## src/rtl/bayesian_imc_scheduler.sv

```systemverilog
// ---------------------------------------------------------------------------
// bayesian_imc_scheduler
// Job-issuing front end for the Bayesian IMC core. Host requests are queued,
// issued to the core one at a time with operands held stable for the whole
// job, and the core's mean/confidence is returned on a valid/ready port. A
// watchdog ends jobs whose done pulse never arrives and latches a sticky fault.
//
// Ports
//   clk, rst                      clock, async active-high reset
//   req_valid/req_ready           host request handshake
//   req_data/weight_sel/conf/tag  request payload
//   core_start                    one-cycle start pulse to the core
//   core_input_data/weight_select/confidence_pattern  held job operands
//   core_done/core_mean/core_confidence  core completion pulse and result
//   res_valid/res_ready           result handshake
//   res_mean/confidence/tag       captured result
//   res_confident (comb)          res_confidence >= CONF_THRESH
//   res_timeout                   job ended by the watchdog
//   fault                         sticky watchdog flag, cleared by rst only
//   busy (comb)                   FSM active or queue non-empty
//   jobs_done                     count of non-timeout results handed off
// ---------------------------------------------------------------------------
module bayesian_imc_scheduler #(
  parameter int unsigned WORD_SIZE   = 8,
  parameter int unsigned FIFO_DEPTH  = 4,
  parameter int unsigned TIMEOUT     = 63,
  parameter int unsigned CONF_THRESH = 8
) (
  input  logic                 clk,
  input  logic                 rst,
  input  logic                 req_valid,
  output logic                 req_ready,
  input  logic [WORD_SIZE-1:0] req_data,
  input  logic [1:0]           req_weight_sel,
  input  logic [WORD_SIZE-1:0] req_conf,
  input  logic [2:0]           req_tag,
  output logic                 core_start,
  output logic [WORD_SIZE-1:0] core_input_data,
  output logic [1:0]           core_weight_select,
  output logic [WORD_SIZE-1:0] core_confidence_pattern,
  input  logic                 core_done,
  input  logic [3:0]           core_mean,
  input  logic [3:0]           core_confidence,
  output logic                 res_valid,
  input  logic                 res_ready,
  output logic [3:0]           res_mean,
  output logic [3:0]           res_confidence,
  output logic [2:0]           res_tag,
  output logic                 res_confident,
  output logic                 res_timeout,
  output logic                 fault,
  output logic                 busy,
  output logic [7:0]           jobs_done
);

  localparam int unsigned PTR_W = (FIFO_DEPTH > 1) ? $clog2(FIFO_DEPTH) : 1;
  localparam int unsigned CNT_W = $clog2(FIFO_DEPTH + 1);
  localparam int unsigned TMR_W = $clog2(TIMEOUT + 1);

  localparam logic [TMR_W-1:0] TMR_MAX   = {TMR_W{1'b1}};
  localparam logic [TMR_W-1:0] TMR_LIMIT = TMR_W'(TIMEOUT);
  localparam logic [CNT_W-1:0] CNT_FULL  = CNT_W'(FIFO_DEPTH);

  localparam logic [1:0] S_IDLE   = 2'd0;
  localparam logic [1:0] S_ISSUE  = 2'd1;
  localparam logic [1:0] S_WAIT   = 2'd2;
  localparam logic [1:0] S_RESULT = 2'd3;

  typedef struct packed {
    logic [WORD_SIZE-1:0] data;
    logic [1:0]           weight_sel;
    logic [WORD_SIZE-1:0] conf;
    logic [2:0]           tag;
  } req_entry_t;

  // Request queue storage and bookkeeping
  req_entry_t       mem [FIFO_DEPTH];
  logic [PTR_W-1:0] wr_ptr;
  logic [PTR_W-1:0] rd_ptr;
  logic [CNT_W-1:0] count;
  logic             push;
  logic             pop;
  req_entry_t       head;
  req_entry_t       wr_entry;

  // FSM and registered-output next values
  logic [1:0]           state_q;
  logic [1:0]           state_d;
  logic [TMR_W-1:0]     timer_q;
  logic [TMR_W-1:0]     timer_d;
  logic [TMR_W-1:0]     timer_inc;
  logic                 start_d;
  logic [WORD_SIZE-1:0] data_d;
  logic [1:0]           sel_d;
  logic [WORD_SIZE-1:0] pat_d;
  logic [2:0]           tag_d;
  logic                 rvalid_d;
  logic [3:0]           mean_d;
  logic [3:0]           rconf_d;
  logic                 rtimeout_d;
  logic                 fault_d;
  logic [7:0]           jobs_d;

  // Queue push side: no pass-through, the FSM only ever reads the head
  assign req_ready = (count < CNT_FULL) && !fault;
  assign push      = req_valid && req_ready;
  assign head      = mem[rd_ptr];

  always_comb begin
    wr_entry            = '0;
    wr_entry.data       = req_data;
    wr_entry.weight_sel = req_weight_sel;
    wr_entry.conf       = req_conf;
    wr_entry.tag        = req_tag;
  end

  // Queue payload storage; contents are don't-care while not counted
  always_ff @(posedge clk) begin
    if (push) begin
      mem[wr_ptr] <= wr_entry;
    end
  end

  // Queue pointers and occupancy; simultaneous push and pop keep the count
  always_ff @(posedge clk or posedge rst) begin
    if (rst) begin
      wr_ptr <= '0;
      rd_ptr <= '0;
      count  <= '0;
    end else begin
      if (push) begin
        wr_ptr <= wr_ptr + PTR_W'(1);
      end
      if (pop) begin
        rd_ptr <= rd_ptr + PTR_W'(1);
      end
      case ({push, pop})
        2'b10:   count <= count + CNT_W'(1);
        2'b01:   count <= count - CNT_W'(1);
        default: count <= count;
      endcase
    end
  end

  // Watchdog timer saturates so it can never wrap back below the limit
  assign timer_inc = (timer_q == TMR_MAX) ? timer_q : timer_q + TMR_W'(1);

  // Next-state and registered-output logic
  always_comb begin
    state_d    = state_q;
    timer_d    = timer_q;
    start_d    = 1'b0;
    data_d     = core_input_data;
    sel_d      = core_weight_select;
    pat_d      = core_confidence_pattern;
    tag_d      = res_tag;
    rvalid_d   = res_valid;
    mean_d     = res_mean;
    rconf_d    = res_confidence;
    rtimeout_d = res_timeout;
    fault_d    = fault;
    jobs_d     = jobs_done;
    pop        = 1'b0;

    case (state_q)
      S_IDLE: begin
        // A latched fault freezes issue; queued entries wait for reset
        if ((count != '0) && !fault) begin
          pop     = 1'b1;
          data_d  = head.data;
          sel_d   = head.weight_sel;
          pat_d   = head.conf;
          tag_d   = head.tag;
          start_d = 1'b1;
          timer_d = '0;
          state_d = S_ISSUE;
        end
      end

      S_ISSUE: begin
        timer_d = '0;
        state_d = S_WAIT;
      end

      S_WAIT: begin
        timer_d = timer_inc;
        // A done pulse in the same cycle as the limit still wins
        if (core_done) begin
          mean_d     = core_mean;
          rconf_d    = core_confidence;
          rtimeout_d = 1'b0;
          rvalid_d   = 1'b1;
          state_d    = S_RESULT;
        end else if (timer_inc == TMR_LIMIT) begin
          mean_d     = 4'd0;
          rconf_d    = 4'd0;
          rtimeout_d = 1'b1;
          rvalid_d   = 1'b1;
          fault_d    = 1'b1;
          state_d    = S_RESULT;
        end
      end

      S_RESULT: begin
        if (res_ready) begin
          rvalid_d = 1'b0;
          if (!res_timeout) begin
            jobs_d = jobs_done + 8'd1;
          end
          state_d = S_IDLE;
        end
      end

      default: begin
        state_d = S_IDLE;
      end
    endcase
  end

  // State and output registers; reset aborts any job in flight
  always_ff @(posedge clk or posedge rst) begin
    if (rst) begin
      state_q                 <= S_IDLE;
      timer_q                 <= '0;
      core_start              <= 1'b0;
      core_input_data         <= '0;
      core_weight_select      <= '0;
      core_confidence_pattern <= '0;
      res_tag                 <= '0;
      res_valid               <= 1'b0;
      res_mean                <= '0;
      res_confidence          <= '0;
      res_timeout             <= 1'b0;
      fault                   <= 1'b0;
      jobs_done               <= '0;
    end else begin
      state_q                 <= state_d;
      timer_q                 <= timer_d;
      core_start              <= start_d;
      core_input_data         <= data_d;
      core_weight_select      <= sel_d;
      core_confidence_pattern <= pat_d;
      res_tag                 <= tag_d;
      res_valid               <= rvalid_d;
      res_mean                <= mean_d;
      res_confidence          <= rconf_d;
      res_timeout             <= rtimeout_d;
      fault                   <= fault_d;
      jobs_done               <= jobs_d;
    end
  end

  // Combinational status outputs derived from registers only
  assign res_confident = (32'(res_confidence) >= CONF_THRESH);
  assign busy          = (state_q != S_IDLE) || (count != '0);

endmodule

```

## config.mk

```make
export PLATFORM = ihp-sg13g2
export DESIGN_NAME = bayesian_imc_scheduler
export DESIGN_NICKNAME = d
export VERILOG_FILES = /design/src/rtl/bayesian_imc_scheduler.sv
export SDC_FILE = /design/constraint.sdc
export NUM_CORES = 1
export LEC_CHECK = 0
export BUFFER_PORTS_ARGS = -buffer_cell sg13g2_buf_4
export CAP_MARGIN = 20
export CORE_MARGIN = 25
export CORE_UTILIZATION = 50
export CTS_BUF_LIST = sg13g2_buf_8
export DETAILED_ROUTE_END_ITERATION = 10
export GPL_TIMING_DRIVEN = 0
export PLACE_DENSITY = 0.72
export SYNTH_ARGS = -nofsm -noshare
export SYNTH_HDL_FRONTEND = slang
export SYNTH_SLANG_ARGS = --single-unit
```

## constraint.sdc

```tcl
create_clock -name clk -period 1.8 [get_ports clk]
set_clock_uncertainty 0.15 [all_clocks]
set_input_delay 0.36 -clock clk [delete_from_list [all_inputs] [get_ports clk]]
set_output_delay 0.36 -clock clk [all_outputs]
set_load 0.03 [all_outputs]
```

==> results.rst, run 1 <==
.. list-table::
   :header-rows: 1

   * - Metric
     - Value
   * - Run status
     - finished with violations
   * - Violated checks
     - max-fanout violations
   * - Max Buffers Root-to-Sink
     - 3
   * - Final critical-path setup slack
     - between 0.15 and 0.2 ns
   * - Worst R2R Start
     - count[2]
   * - Power Total
     - between 8 and 9 mW
   * - Register-to-Register Path Depth
     - 7
   * - Tot GR Track Use
     - 6.906%
   * - Class of the most critical hold timing path
     - primary input to flip-flop
   * - Nature of the critical path endpoint
     - flip-flop
   * - Clk network pwr share
     - a little over a third
   * - Cell variety after synth
     - 33
   * - Final design instance area without fill
     - 14440 µm²
   * - Inserted Clock Buffers
     - a little under 50
   * - Number of antenna violations at the first check in global routing
     - 0
   * - Final critical-path share of the clock period
     - 90.85%
   * - # H-tree levels
     - 5
   * - Number of port buffers
     - 76
   * - Effective utilization at floorplan
     - between 50 and 60%
   * - Data arrival, critical path
     - 1.66 ns
   * - Gate count of the mapped netlist
     - approximately 420
   * - Portion of total power attributed to sequential cells
     - about 55%
   * - Wire length of the first global-routing pass
     - slightly above 30000 µm
   * - Startpoint of the most critical setup path
     - count[2]
   * - Max transition margin
     - 81.44%
   * - Vias per Instance
     - approximately 5.9
   * - Power density relative to cell area
     - just under 600 nW/µm²
   * - Num rows
     - 39
   * - LEAKAGE
     - 593.1 nW
   * - CTS root buf
     - sg13g2_buf_8
   * - Design internal power
     - between 6 and 7 mW
   * - Final setup viols
     - 0
   * - Pin count of the biggest net entering global routing
     - 17
   * - Cell types with the largest area share after synthesis
     - sg13g2_dfrbpq_1 (61%), sg13g2_mux2_1 (17%), sg13g2_mux4_1 (7.1%)
   * - Post-synth top cells
     - sg13g2_dfrbpq_1 (140), sg13g2_mux2_1 (105), sg13g2_mux4_1 (21)
   * - Dominant register cell in the synthesized netlist
     - sg13g2_dfrbpq_1
   * - Slack of the worst reg-to-reg path
     - between 0.15 and 0.2 ns
   * - Main combinational cell family by area after synthesis
     - multiplexers
   * - Post-layout min period
     - 1.635 ns
   * - RSZ-0062 raised after global routing
     - no
   * - Sinks on Clock Net
     - 140
   * - Share of the synthesized netlist area taken by xor and xnor gates
     - about 1.8%
   * - Area of the die
     - approximately 40000 µm²
   * - RR Endpoint
     - mem[0][12]
   * - Horizontal die dimension
     - 200.4 µm
   * - Core box area
     - between 20000 and 25000 µm²
   * - Filler-free cell count of the finished design
     - between 600 and 700
   * - Clock-pin slew reported for the worst setup and hold paths after clock tree synthesis
     - 0.03 ns
   * - Switching share of power
     - between 10% and 20%
   * - Final hold violations
     - 0
   * - First DRT Iteration DRCs
     - 178
   * - Antenna fix cells
     - 0
   * - Pins over their fanout limit
     - 1
   * - Logic gate share of total power
     - around a tenth
   * - Number of synthesis warnings
     - 1
   * - Total placed cells including tap cells
     - about 610
   * - Part of the Yosys area used for sequential elements
     - 60.62%
   * - Actual transition at the worst max-transition pin
     - between 0.4 and 0.5 ns
   * - Worst setup slack after placement
     - ~0.06 ns
   * - Aggregate routed wire length
     - 19890 µm
   * - # nets final
     - slightly below 700
   * - Worst-Skew Late Latency
     - around 0.3 ns
   * - Crit path max fanout
     - 8
   * - Multiplexer share of the synthesized area
     - a little under a quarter
   * - Number of max-capacitance violations reported
     - 0
   * - Number of buffers inserted by hold repair at cts
     - 0
   * - Largest vdd supply drop
     - between 4000 and 5000 µV
   * - Critical path destination
     - mem[0][12]
   * - Fill cells
     - 1001
   * - Flip-flop and latch count after synthesis
     - 140
   * - Top Ports
     - just under 80
   * - Type of the worst setup path
     - flip-flop to flip-flop
   * - Cell area after synthesis
     - around 11000 µm²
   * - Hpwl dp
     - 14950 µm
   * - Number of global-route vias before repair
     - roughly 4300
   * - Number of tapcells
     - 0
   * - Synthesized area per cell
     - 26.88 µm²
   * - Setup bufs post-CTS
     - 0
   * - Detailed-router iteration count before antenna repair
     - 4
   * - Routability-driven placement congestion ratio
     - 0.5620
   * - Fraction of layout instances using a drive strength above 1
     - between 20% and 30%
   * - Antenna viol nets, final
     - 0
   * - Max Clock Freq
     - between 600 and 700 MHz
   * - Area leader, netlist
     - sg13g2_dfrbpq_1
   * - CTS tree
     - done
   * - WP data required
     - ~1.8 ns
   * - Mean routed wirelength per cell
     - 29.78 µm
   * - Cells resized by post-CTS repair
     - 0
   * - Total count of max-transition violations in the final report
     - 0
   * - Grt ovf
     - 0
   * - Post-Place Cell Area
     - 13220 µm²
   * - Height of the die
     - 200.4 µm
   * - Critical Path Start Type
     - flip-flop
   * - Synthesis-to-layout area growth
     - 27.66%
   * - Sw Pwr
     - approximately 1.6 mW
   * - Number of remaining DRC errors
     - 0
   * - Share of the synthesized area in the top cell type
     - 60.62%
   * - Simple-gate area share of the yosys netlist
     - between 5 and 6%
   * - Share of the core filled with cells
     - between 60% and 70%
   * - Via Count
     - ~3900
   * - Compound-Gate Fraction of Synth Area
     - about 2.8%
   * - Most frequent cell after synthesis
     - sg13g2_dfrbpq_1
==> routing by layer <==
| metal | track usage, % | wire length [µm] | up-vias |
|---|---|---|---|
| Metal1 | - | - | 2054 |
| Metal5 | 0 | 0 | - |
| Metal4 | 0.1340 | 257 | 0 |
| Metal3 | 10.86 | 8716 | 44 |
| Metal2 | 17.32 | 10920 | 1811 |
==> registers in the layout (all words and copies together), names as in the netlist, 3 cells and up <==
signal	flops
mem	84
core_confidence_pattern	8
core_input_data	8
jobs_done	8
timer_q	6
res_confidence	4
res_mean	4
count	3
res_tag	3
==> worst min path at each step <==
stage / start / end / slack, ns / depth (start not counted)
6_report: core_done / fault / 0.08 / 2
5_1_grt: core_done / fault / 0.06 / 2
4_1_cts: core_done / fault / 0.06 / 2
3_5_place_dp: jobs_done[7] / jobs_done[7] / 0.14 / 1
3_3_place_gp: jobs_done[7] / jobs_done[7] / 0.12 / 1
2_1_floorplan: timer_q[5] / timer_q[5] / 0.15 / 2
==> critical path, cell delays in order (launching register included) <==
cell             delay (ns)
sg13g2_dfrbpq_1        0.20
sg13g2_buf_16          0.09
sg13g2_nor2_2          0.12
sg13g2_nand2_2         0.11
sg13g2_nor3_2          0.22
sg13g2_buf_8           0.14
sg13g2_buf_1           0.25
sg13g2_mux2_1          0.23
==> power by group through the flow <==
stage                     sequential, mW  combinational, mW  clock (mW)
after floorplan                     4.74              0.372           0
after global placement              4.63              0.801           0
after detailed placement            4.64              0.837           0
after CTS                           4.60              0.841        3.03
after global routing                4.62              0.911        3.20
final                               4.60              0.839        3.00
==> cell type report <==
type / count / area [µm²] / area share, %
flip-flops and latches: 140 / 6858 / 47.48
multi-input cells: 239 / 3903 / 27.02
repair buffers: 103 / 1303 / 9.019
clock buffers: 49 / 1156 / 8.002
tie cells: 84 / 609.6 / 4.221
plain buffers: 28 / 479.0 / 3.316
inverters: 13 / 70.76 / 0.4899
clock inverters: 12 / 65.32 / 0.4522
==> logic make-up after synthesis <==
group,after synthesis
compound gates,29
xor+xnor,14
buf+inv,41
flops,140
mux,126
other cells,1
simple gates,70
==> metrics by stage <==
| step | setup TNS, ns | hold slack [ns] |
|---|---|---|
| detailed placement | 0 | 0.1403 |
| global placement | -22.64 | 0.1239 |
| global route | 0 | 0.05976 |
| CTS | 0 | 0.06308 |
| finish | 0 | 0.08076 |
| floorplan | 0 | 0.1455 |
==> cells in the final DEF (no fill, tap or decap), types with 4 or more instances in the layout <==
cell	n
sg13g2_tiehi	84
sg13g2_nor3_1	4
sg13g2_nand3_1	6
sg13g2_buf_1	32
sg13g2_o21ai_1	7
sg13g2_xnor2_1	10
sg13g2_xor2_1	4
sg13g2_dfrbpq_1	140
sg13g2_nor2_1	6
sg13g2_and2_1	11
sg13g2_inv_1	25
sg13g2_buf_4	81
sg13g2_mux4_1	21
sg13g2_nand4_1	9
sg13g2_a21oi_1	9
sg13g2_buf_2	8
sg13g2_buf_8	56
sg13g2_nand2_1	11
sg13g2_or2_1	4
sg13g2_mux2_1	105
sg13g2_a21o_1	10
Note: power is estimated with default switching activity, not from simulation.
==> inputs of run 2 (changes only) <==
- CORE_UTILIZATION: 50 -> 38
- PLACE_DENSITY: 0.72 -> 0.6
- clock period: 1.8 -> 1.4 ns (I/O delays scaled with it)
==> run 2 against run 1 <==
  * The flow still finishes with violations (max-fanout violations)
  * Worst setup slack lost 0.14 ns
  * Sequential cell count stayed put
  * Combinational power rose by 35%
  * Sequential share of layout area down 1.1 points
  * Cell count grew 2.4%
  * Global-route usage is 1.1 points lower
  * Register-to-register slack worse by 0.14 ns
==> results.rst, run 2 (synthesis gave the netlist of run 1 again) <==
.. list-table::
   :header-rows: 1

   * - Metric
     - Value
   * - Run status
     - finished with violations
   * - Violated checks
     - max-fanout violations
   * - Startpoint of the most critical setup path
     - count[2]
   * - Type of the worst setup path
     - flip-flop to flip-flop
   * - Wire length of the first global-routing pass
     - 31740 µm (+3.9%)
   * - WP data required
     - 1.43 ns (-0.40 ns)
   * - Total count of max-transition violations in the final report
     - 0 (unchanged)
   * - Family with the most delay on the worst path
     - buffers and inverters
   * - Number of max-capacitance violations reported
     - 0 (unchanged)
   * - Fill cells
     - 1550 (+55%)
   * - Launch instance of the worst min-delay path
     - req_data[7]
   * - Num rows
     - 45 (+15%)
   * - RSZ-0062 raised after global routing
     - yes
   * - Detailed-router iteration count before antenna repair
     - 4 (unchanged)
   * - Synthesis-to-layout area growth
     - 30.85%
   * - Critical Path Start Type
     - flip-flop
   * - Power density relative to cell area
     - 738.6 nW/µm² (+26%)
   * - Area of the die
     - 49530 µm² (+23%)
   * - Tot GR Track Use
     - 5.798% (-1.1 points)
   * - Pins over their fanout limit
     - 1 (unchanged)
   * - Actual transition at the worst max-transition pin
     - 0.2832 ns (-0.1823 ns)
   * - Number of port buffers
     - 76 (unchanged)
   * - Cell with the largest stage delay on the worst path
     - sg13g2_dfrbpq_2
   * - Vias per Instance
     - 5.721 (-2.2%)
   * - Worst R2R Start
     - count[2]
   * - Min Hold Slack
     - 0.03192 ns (-0.04885 ns)
   * - Power Total
     - 10.94 mW (+29%)
   * - Pin count of the biggest net entering global routing
     - 17 (unchanged)
   * - Inserted Clock Buffers
     - 49 (unchanged)
   * - Final critical-path share of the clock period
     - 98.46% (+7.6 points)
   * - Worst-Skew Late Latency
     - 0.30 ns (about the same)
   * - Max Clock Freq
     - 725.4 MHz (+19%)
   * - # nets final
     - 708 (+2.3%)
   * - Top Ports
     - 78 (unchanged)
   * - Effective utilization at floorplan
     - 38.71% (-13 points)
   * - Class of the most critical hold timing path
     - primary input to flip-flop
   * - Clock-pin slew reported for the worst setup and hold paths after clock tree synthesis
     - 0.02 ns (about the same)
   * - Max Buffers Root-to-Sink
     - 3 (unchanged)
   * - Post-layout min period
     - 1.378 ns (-0.2568 ns)
   * - Aggregate routed wire length
     - 21100 µm (+6.1%)
   * - Slack of the worst reg-to-reg path
     - 0.02 ns (-0.14 ns)
   * - First DRT Iteration DRCs
     - 143 (-20%)
   * - Data arrival, critical path
     - 1.41 ns (-0.25 ns)
   * - RR Endpoint
     - wr_ptr[1]
   * - Largest vdd supply drop
     - 7075 µV (+50%)
   * - Final critical-path setup slack
     - 0.02153 ns (-0.1432 ns)
   * - Number of antenna violations at the first check in global routing
     - 0 (unchanged)
   * - Worst setup slack after placement
     - -0.4821 ns (-0.5417 ns)
   * - Crit path max fanout
     - 7 (-1)
   * - Final design instance area without fill
     - 14810 µm² (+2.5%)
   * - LEAKAGE
     - 1019 nW (+72%)
   * - Most common library cell in the layout ignoring fill and taps
     - sg13g2_dfrbpq_1
   * - Number of global-route vias before repair
     - 4371 (+1.8%)
   * - Sinks on Clock Net
     - 140 (unchanged)
   * - Register-to-Register Path Depth
     - 11 (+4)
   * - Crit path buf inv count
     - 8 (+5)
   * - Number of cells traversed by the worst hold path
     - 2 (unchanged)
   * - # H-tree levels
     - 5 (unchanged)
   * - CTS root buf
     - sg13g2_buf_8
   * - Routability-driven placement congestion ratio
     - 0.4812 (-14%)
   * - Antenna fix cells
     - 0 (unchanged)
   * - Post-Place Cell Area
     - 13220 µm² (about the same)
   * - Cells along the critical path
     - buf_16 -> nor2_2 -> nand3_1 -> buf_1 -> buf_1 -> buf_1 -> buf_1 -> buf_1 -> buf_1 -> buf_1 -> xnor2_1
   * - Via Count
     - 3913 (+0.10%)
   * - Max transition margin
     - 88.71% (+7.3 points)
   * - Fraction of layout instances using a drive strength above 1
     - 25.88% (+2.8 points)
   * - Antenna viol nets, final
     - 0 (unchanged)
   * - Biggest register
     - mem
   * - Worst Hold Endpoint
     - mem[3][20]
   * - Number of flip-flops in the largest register
     - 84 (unchanged)
   * - Critical path's most frequent cell
     - sg13g2_buf_1
   * - Final hold violations
     - 0 (unchanged)
   * - Number of tapcells
     - 0 (unchanged)
   * - Biggest cell delay along the critical path
     - 0.19 ns (-0.06 ns)
   * - Hpwl dp
     - 15720 µm (+5.1%)
   * - Final setup viols
     - 0 (unchanged)
   * - CTS tree
     - done
   * - Grt ovf
     - 0 (unchanged)
   * - Core box area
     - 29230 µm² (+32%)
   * - Mean routed wirelength per cell
     - 30.84 µm (+3.6%)
   * - Height of the die
     - 222.6 µm (+11%)
   * - Nature of the critical path endpoint
     - flip-flop
   * - Horizontal die dimension
     - 222.6 µm (+11%)
   * - Number of remaining DRC errors
     - 0 (unchanged)
   * - Commonest cells after routing, fill and taps aside
     - sg13g2_dfrbpq_1 (138), sg13g2_mux2_1 (105), sg13g2_buf_4 (87)
run 2: changes by cell type in the layout (fill, tap and decap cells not counted), moves of 2 or more:
cell / change
sg13g2_buf_8: +7
sg13g2_dfrbpq_2: +2
sg13g2_nor3_2: +2
sg13g2_dlygate4sd3_1: +2
sg13g2_nor3_1: -2
sg13g2_buf_4: +6
sg13g2_dfrbpq_1: -2
run 2: layer usage:
metal / GRT usage [%] / wire [µm]
Metal5: 0 / 0
Metal4: 0 / 140
Metal3: 9.078 / 8979
Metal2: 14.72 / 11980
run 2: where the power goes:
part	switching, mW	internal, mW
clock network	1.29	2.58
registers	0.143	5.78
logic	0.595	0.538
total	2.03	8.90
run 2: worst max-delay path by stage:
stage | endpoint | slack [ns] | depth (start not counted)
6_report | wr_ptr[1] | 0.02 | 11
5_1_grt | wr_ptr[1] | -0.05 | 11
4_1_cts | mem[3][11] | 0.002 | 7
3_5_place_dp | core_confidence_pattern[2] | -0.48 | 9
3_3_place_gp | core_weight_select[1] | -0.09 | 2
2_1_floorplan | mem[0][10] | 0.08 | 5
run 2: timing repair:
action / 4_1_cts / 5_1_grt
hold endpoints to repair: 1 / 1
hold buffers: 1 / 1
resized for setup: 33 / 16
setup endpoints to repair: 98 / 95
pin swaps: 5 / 8
gates cloned: 0 / 0
setup buffers: 7 / 8
run 2: area by class of cell:
class	count	area [µm²]	share of cell area (%)
Sequential cell	140	6862	46.35
Multi-Input combinational cell	239	3926	26.52
Timing Repair Buffer	120	1635	11.04
Clock buffer	49	1156	7.806
Tie cell	84	609.6	4.118
Buffer	27	479.0	3.235
Inverter	13	72.58	0.4902
Clock inverter	12	65.32	0.4412
run 2: through the flow:
| stage | instances | setup TNS (ns) | util [%] |
|---|---|---|---|
| after floorplan | 504 | 0 | - |
| after global placement | 580 | -3.839 | 44.55 |
| after detailed placement | 607 | -16.53 | 45.22 |
| after CTS | 675 | 0 | 50.02 |
| after global routing | 684 | -0.05237 | 50.65 |
| final | 684 | 0 | 50.65 |
==> inputs of run 3 (changes only) <==
- CORE_MARGIN: 25 -> unset
==> run 3 against run 2 <==
  * The run still ends with max-fanout violations unresolved
  * Die area is 13% lower
  * Global-route usage is 0.76 points higher
  * Sequential share of layout area is 0.16 points higher
  * Core utilization is 0.16 points lower
  * Critical path depth is 6 lower
  * Largest cell class unchanged
  * Largest power group unchanged
==> results.rst, run 3 (synthesis gave the netlist of run 1 again) <==
.. list-table::
   :header-rows: 1

   * - Metric
     - Value
   * - Grt ovf
     - 0 (unchanged)
   * - Number of port buffers
     - 76 (unchanged)
   * - Run status
     - finished with violations
   * - Max transition margin
     - 87.30% (-1.4 points)
   * - Routability-driven placement congestion ratio
     - 0.4759 (-1.1%)
   * - Power density relative to cell area
     - 739.1 nW/µm² (about the same)
   * - Post-layout min period
     - 1.350 ns (-0.02848 ns)
   * - Clock-pin slew reported for the worst setup and hold paths after clock tree synthesis
     - 0.03 ns (about the same)
   * - Most common library cell in the layout ignoring fill and taps
     - sg13g2_dfrbpq_1
   * - Class of the most critical hold timing path
     - primary input to flip-flop
   * - Area of the die
     - 43080 µm² (-13%)
   * - Number of max-capacitance violations reported
     - 0 (unchanged)
   * - Actual transition at the worst max-transition pin
     - 0.3183 ns (+0.03514 ns)
   * - Via Count
     - 3886 (-0.69%)
   * - Metal2 layer wirelength in the final routing
     - 11380 µm (-5.0%)
   * - Final critical-path share of the clock period
     - 96.43% (-2.0 points)
   * - Biggest register
     - mem
   * - Mean routed wirelength per cell
     - 29.89 µm (-3.1%)
   * - Number of antenna violations at the first check in global routing
     - 0 (unchanged)
   * - Synthesis-to-layout area growth
     - 30.44%
   * - Largest vdd supply drop
     - 6344 µV (-10%)
   * - Hpwl dp
     - 15000 µm (-4.5%)
   * - Worst-Skew Late Latency
     - 0.30 ns (about the same)
   * - Crit path max fanout
     - 8 (+1)
   * - Design internal power
     - 8.892 mW (-0.13%)
   * - Inserted Clock Buffers
     - 49 (unchanged)
   * - # H-tree levels
     - 5 (unchanged)
   * - Top Ports
     - 78 (unchanged)
   * - Routed wire length on Metal3
     - 8827 µm (-1.7%)
   * - Tot GR Track Use
     - 6.556% (+0.76 points)
   * - First DRT Iteration DRCs
     - 138 (-3.5%)
   * - Pins over their fanout limit
     - 1 (unchanged)
   * - Fraction of layout instances using a drive strength above 1
     - 26.32% (+0.45 points)
   * - Antenna viol nets, final
     - 0 (unchanged)
   * - Effective utilization at floorplan
     - 38.71% (unchanged)
   * - Antenna fix cells
     - 0 (unchanged)
   * - Horizontal die dimension
     - 207.6 µm (-6.7%)
   * - Switching share of power
     - 18.47% (-0.11 points)
   * - Vias per Instance
     - 5.715 (-0.11%)
   * - Final setup viols
     - 0 (unchanged)
   * - Sw Pwr
     - 2.014 mW (-0.82%)
   * - Clk network pwr share
     - 35.4% (about the same)
   * - Critical Path Start Type
     - flip-flop
   * - Height of the die
     - 207.6 µm (-6.7%)
   * - CTS tree
     - done
   * - Max Buffers Root-to-Sink
     - 3 (unchanged)
   * - Final hold violations
     - 0 (unchanged)
   * - Total count of max-transition violations in the final report
     - 0 (unchanged)
   * - Share of the core filled with cells
     - 50.49% (-0.16 points)
   * - Accumulated negative setup slack
     - 0 ns (unchanged)
   * - Violated checks
     - max-fanout violations
   * - Num rows
     - 45 (unchanged)
   * - LEAKAGE
     - 1016 nW (-0.30%)
   * - Logic gate share of total power
     - 10.3% (about the same)
   * - Number of flip-flops in the largest register
     - 84 (unchanged)
   * - Portion of total power attributed to sequential cells
     - 54.3% (about the same)
   * - # nets final
     - 704 (-0.56%)
   * - Commonest cells after routing, fill and taps aside
     - sg13g2_dfrbpq_1 (137), sg13g2_mux2_1 (105), sg13g2_buf_4 (88)
   * - Pin count of the biggest net entering global routing
     - 17 (unchanged)
   * - Worst setup slack after placement
     - -0.3632 ns (+0.1189 ns)
   * - Data arrival, critical path
     - 1.38 ns (-0.03 ns)
   * - Number of global-route vias before repair
     - 4316 (-1.3%)
   * - Wire length of the first global-routing pass
     - 31130 µm (-1.9%)
   * - Final critical-path setup slack
     - 0.05000 ns (+0.02848 ns)
   * - WP data required
     - 1.43 ns (about the same)
   * - Min Hold Slack
     - 0.03246 ns (+0.0005400 ns)
   * - Aggregate routed wire length
     - 20320 µm (-3.7%)
   * - Core box area
     - 29230 µm² (unchanged)
   * - CTS root buf
     - sg13g2_buf_8
   * - Sum of Metal4 wire segment lengths after detailed routing
     - 117 µm (-16%)
   * - Sinks on Clock Net
     - 140 (unchanged)
   * - Nature of the critical path endpoint
     - flip-flop
   * - RSZ-0062 raised after global routing
     - no
   * - Number of remaining DRC errors
     - 0 (unchanged)
   * - Detailed-router iteration count before antenna repair
     - 4 (unchanged)
   * - Number of tapcells
     - 0 (unchanged)
   * - Max Clock Freq
     - 740.7 MHz (+2.1%)
   * - Type of the worst setup path
     - flip-flop to flip-flop
-- run 3: changes by cell type in the layout (fill, tap and decap cells not counted), sizes merged --
cell,change
buf,-5
dlygate4sd3,+1
-- run 3: routing by layer --
metal / up-vias / part of all wire (%) / track usage (%)
Metal3: 43 / 43 / 10.32
Metal4: 0 / 0.58 / 0
Metal1: 2088 / - / -
Metal5: - / 0 / 0
Metal2: 1755 / 56 / 16.51
-- run 3: cell type report --
class / instances / area, µm²
tie: 84 / 609.6
inverter: 13 / 72.58
fill: 1583 / 14470
buffer: 27 / 479.0
clock inverter: 12 / 65.32
clock buffer: 49 / 1156
sequential: 140 / 6864
multi-input combinational: 239 / 3926
timing repair buffer: 116 / 1586
-- run 3: worst paths after layout --
check	from	end	slack (ns)	depth (start not counted)
worst min-delay path	req_conf[0]	mem[0][3]	0.03	2
max in group asynchronous	rst	res_confidence[3]	0.13	6
worst min register to register	jobs_done[7]	jobs_done[7]	0.13	1
min in group asynchronous	rst	core_input_data[5]	0.24	3
worst max-delay path	rd_ptr[0]	core_input_data[2]	0.05	5
worst max register to register	rd_ptr[0]	core_input_data[2]	0.05	5
-- run 3: critical path: stages (launching register included) --
cell and delay, ns:
sg13g2_dfrbpq_1 0.17, sg13g2_buf_2 0.14, sg13g2_buf_2 0.15, sg13g2_buf_2 0.23, sg13g2_mux4_1 0.29, sg13g2_mux2_1 0.11
-- run 3: stage by stage --
| step | area, µm² | total power [mW] | cells |
|---|---|---|---|
| floorplan | 11920 | 6.572 | 504 |
| global placement | 13020 | 6.982 | 580 |
| detailed placement | 13220 | 7.043 | 607 |
| CTS | 14620 | 10.95 | 676 |
| global route | 14760 | 11.26 | 680 |
| finish | 14760 | 10.91 | 680 |
-- run 3: repair_timing --
action | CTS | global route
setup buffers | 7 | 3
pin swaps | 6 | 7
hold endpoints to repair | 1 | 2
endpoints found under the setup margin | 93 | 97
hold buffers | 1 | 2
gates resized for setup | 29 | 19
-- run 3: power by group through the flow --
| stage | combinational (mW) | clock (mW) | sequential [mW] |
|---|---|---|---|
| 2_1_floorplan | 0.479 | 0 | 6.09 |
| 3_3_place_gp | 1.03 | 0 | 5.95 |
| 3_5_place_dp | 1.08 | 0 | 5.97 |
| 4_1_cts | 1.11 | 3.91 | 5.92 |
| 5_1_grt | 1.21 | 4.10 | 5.95 |
| 6_report | 1.12 | 3.86 | 5.92 |
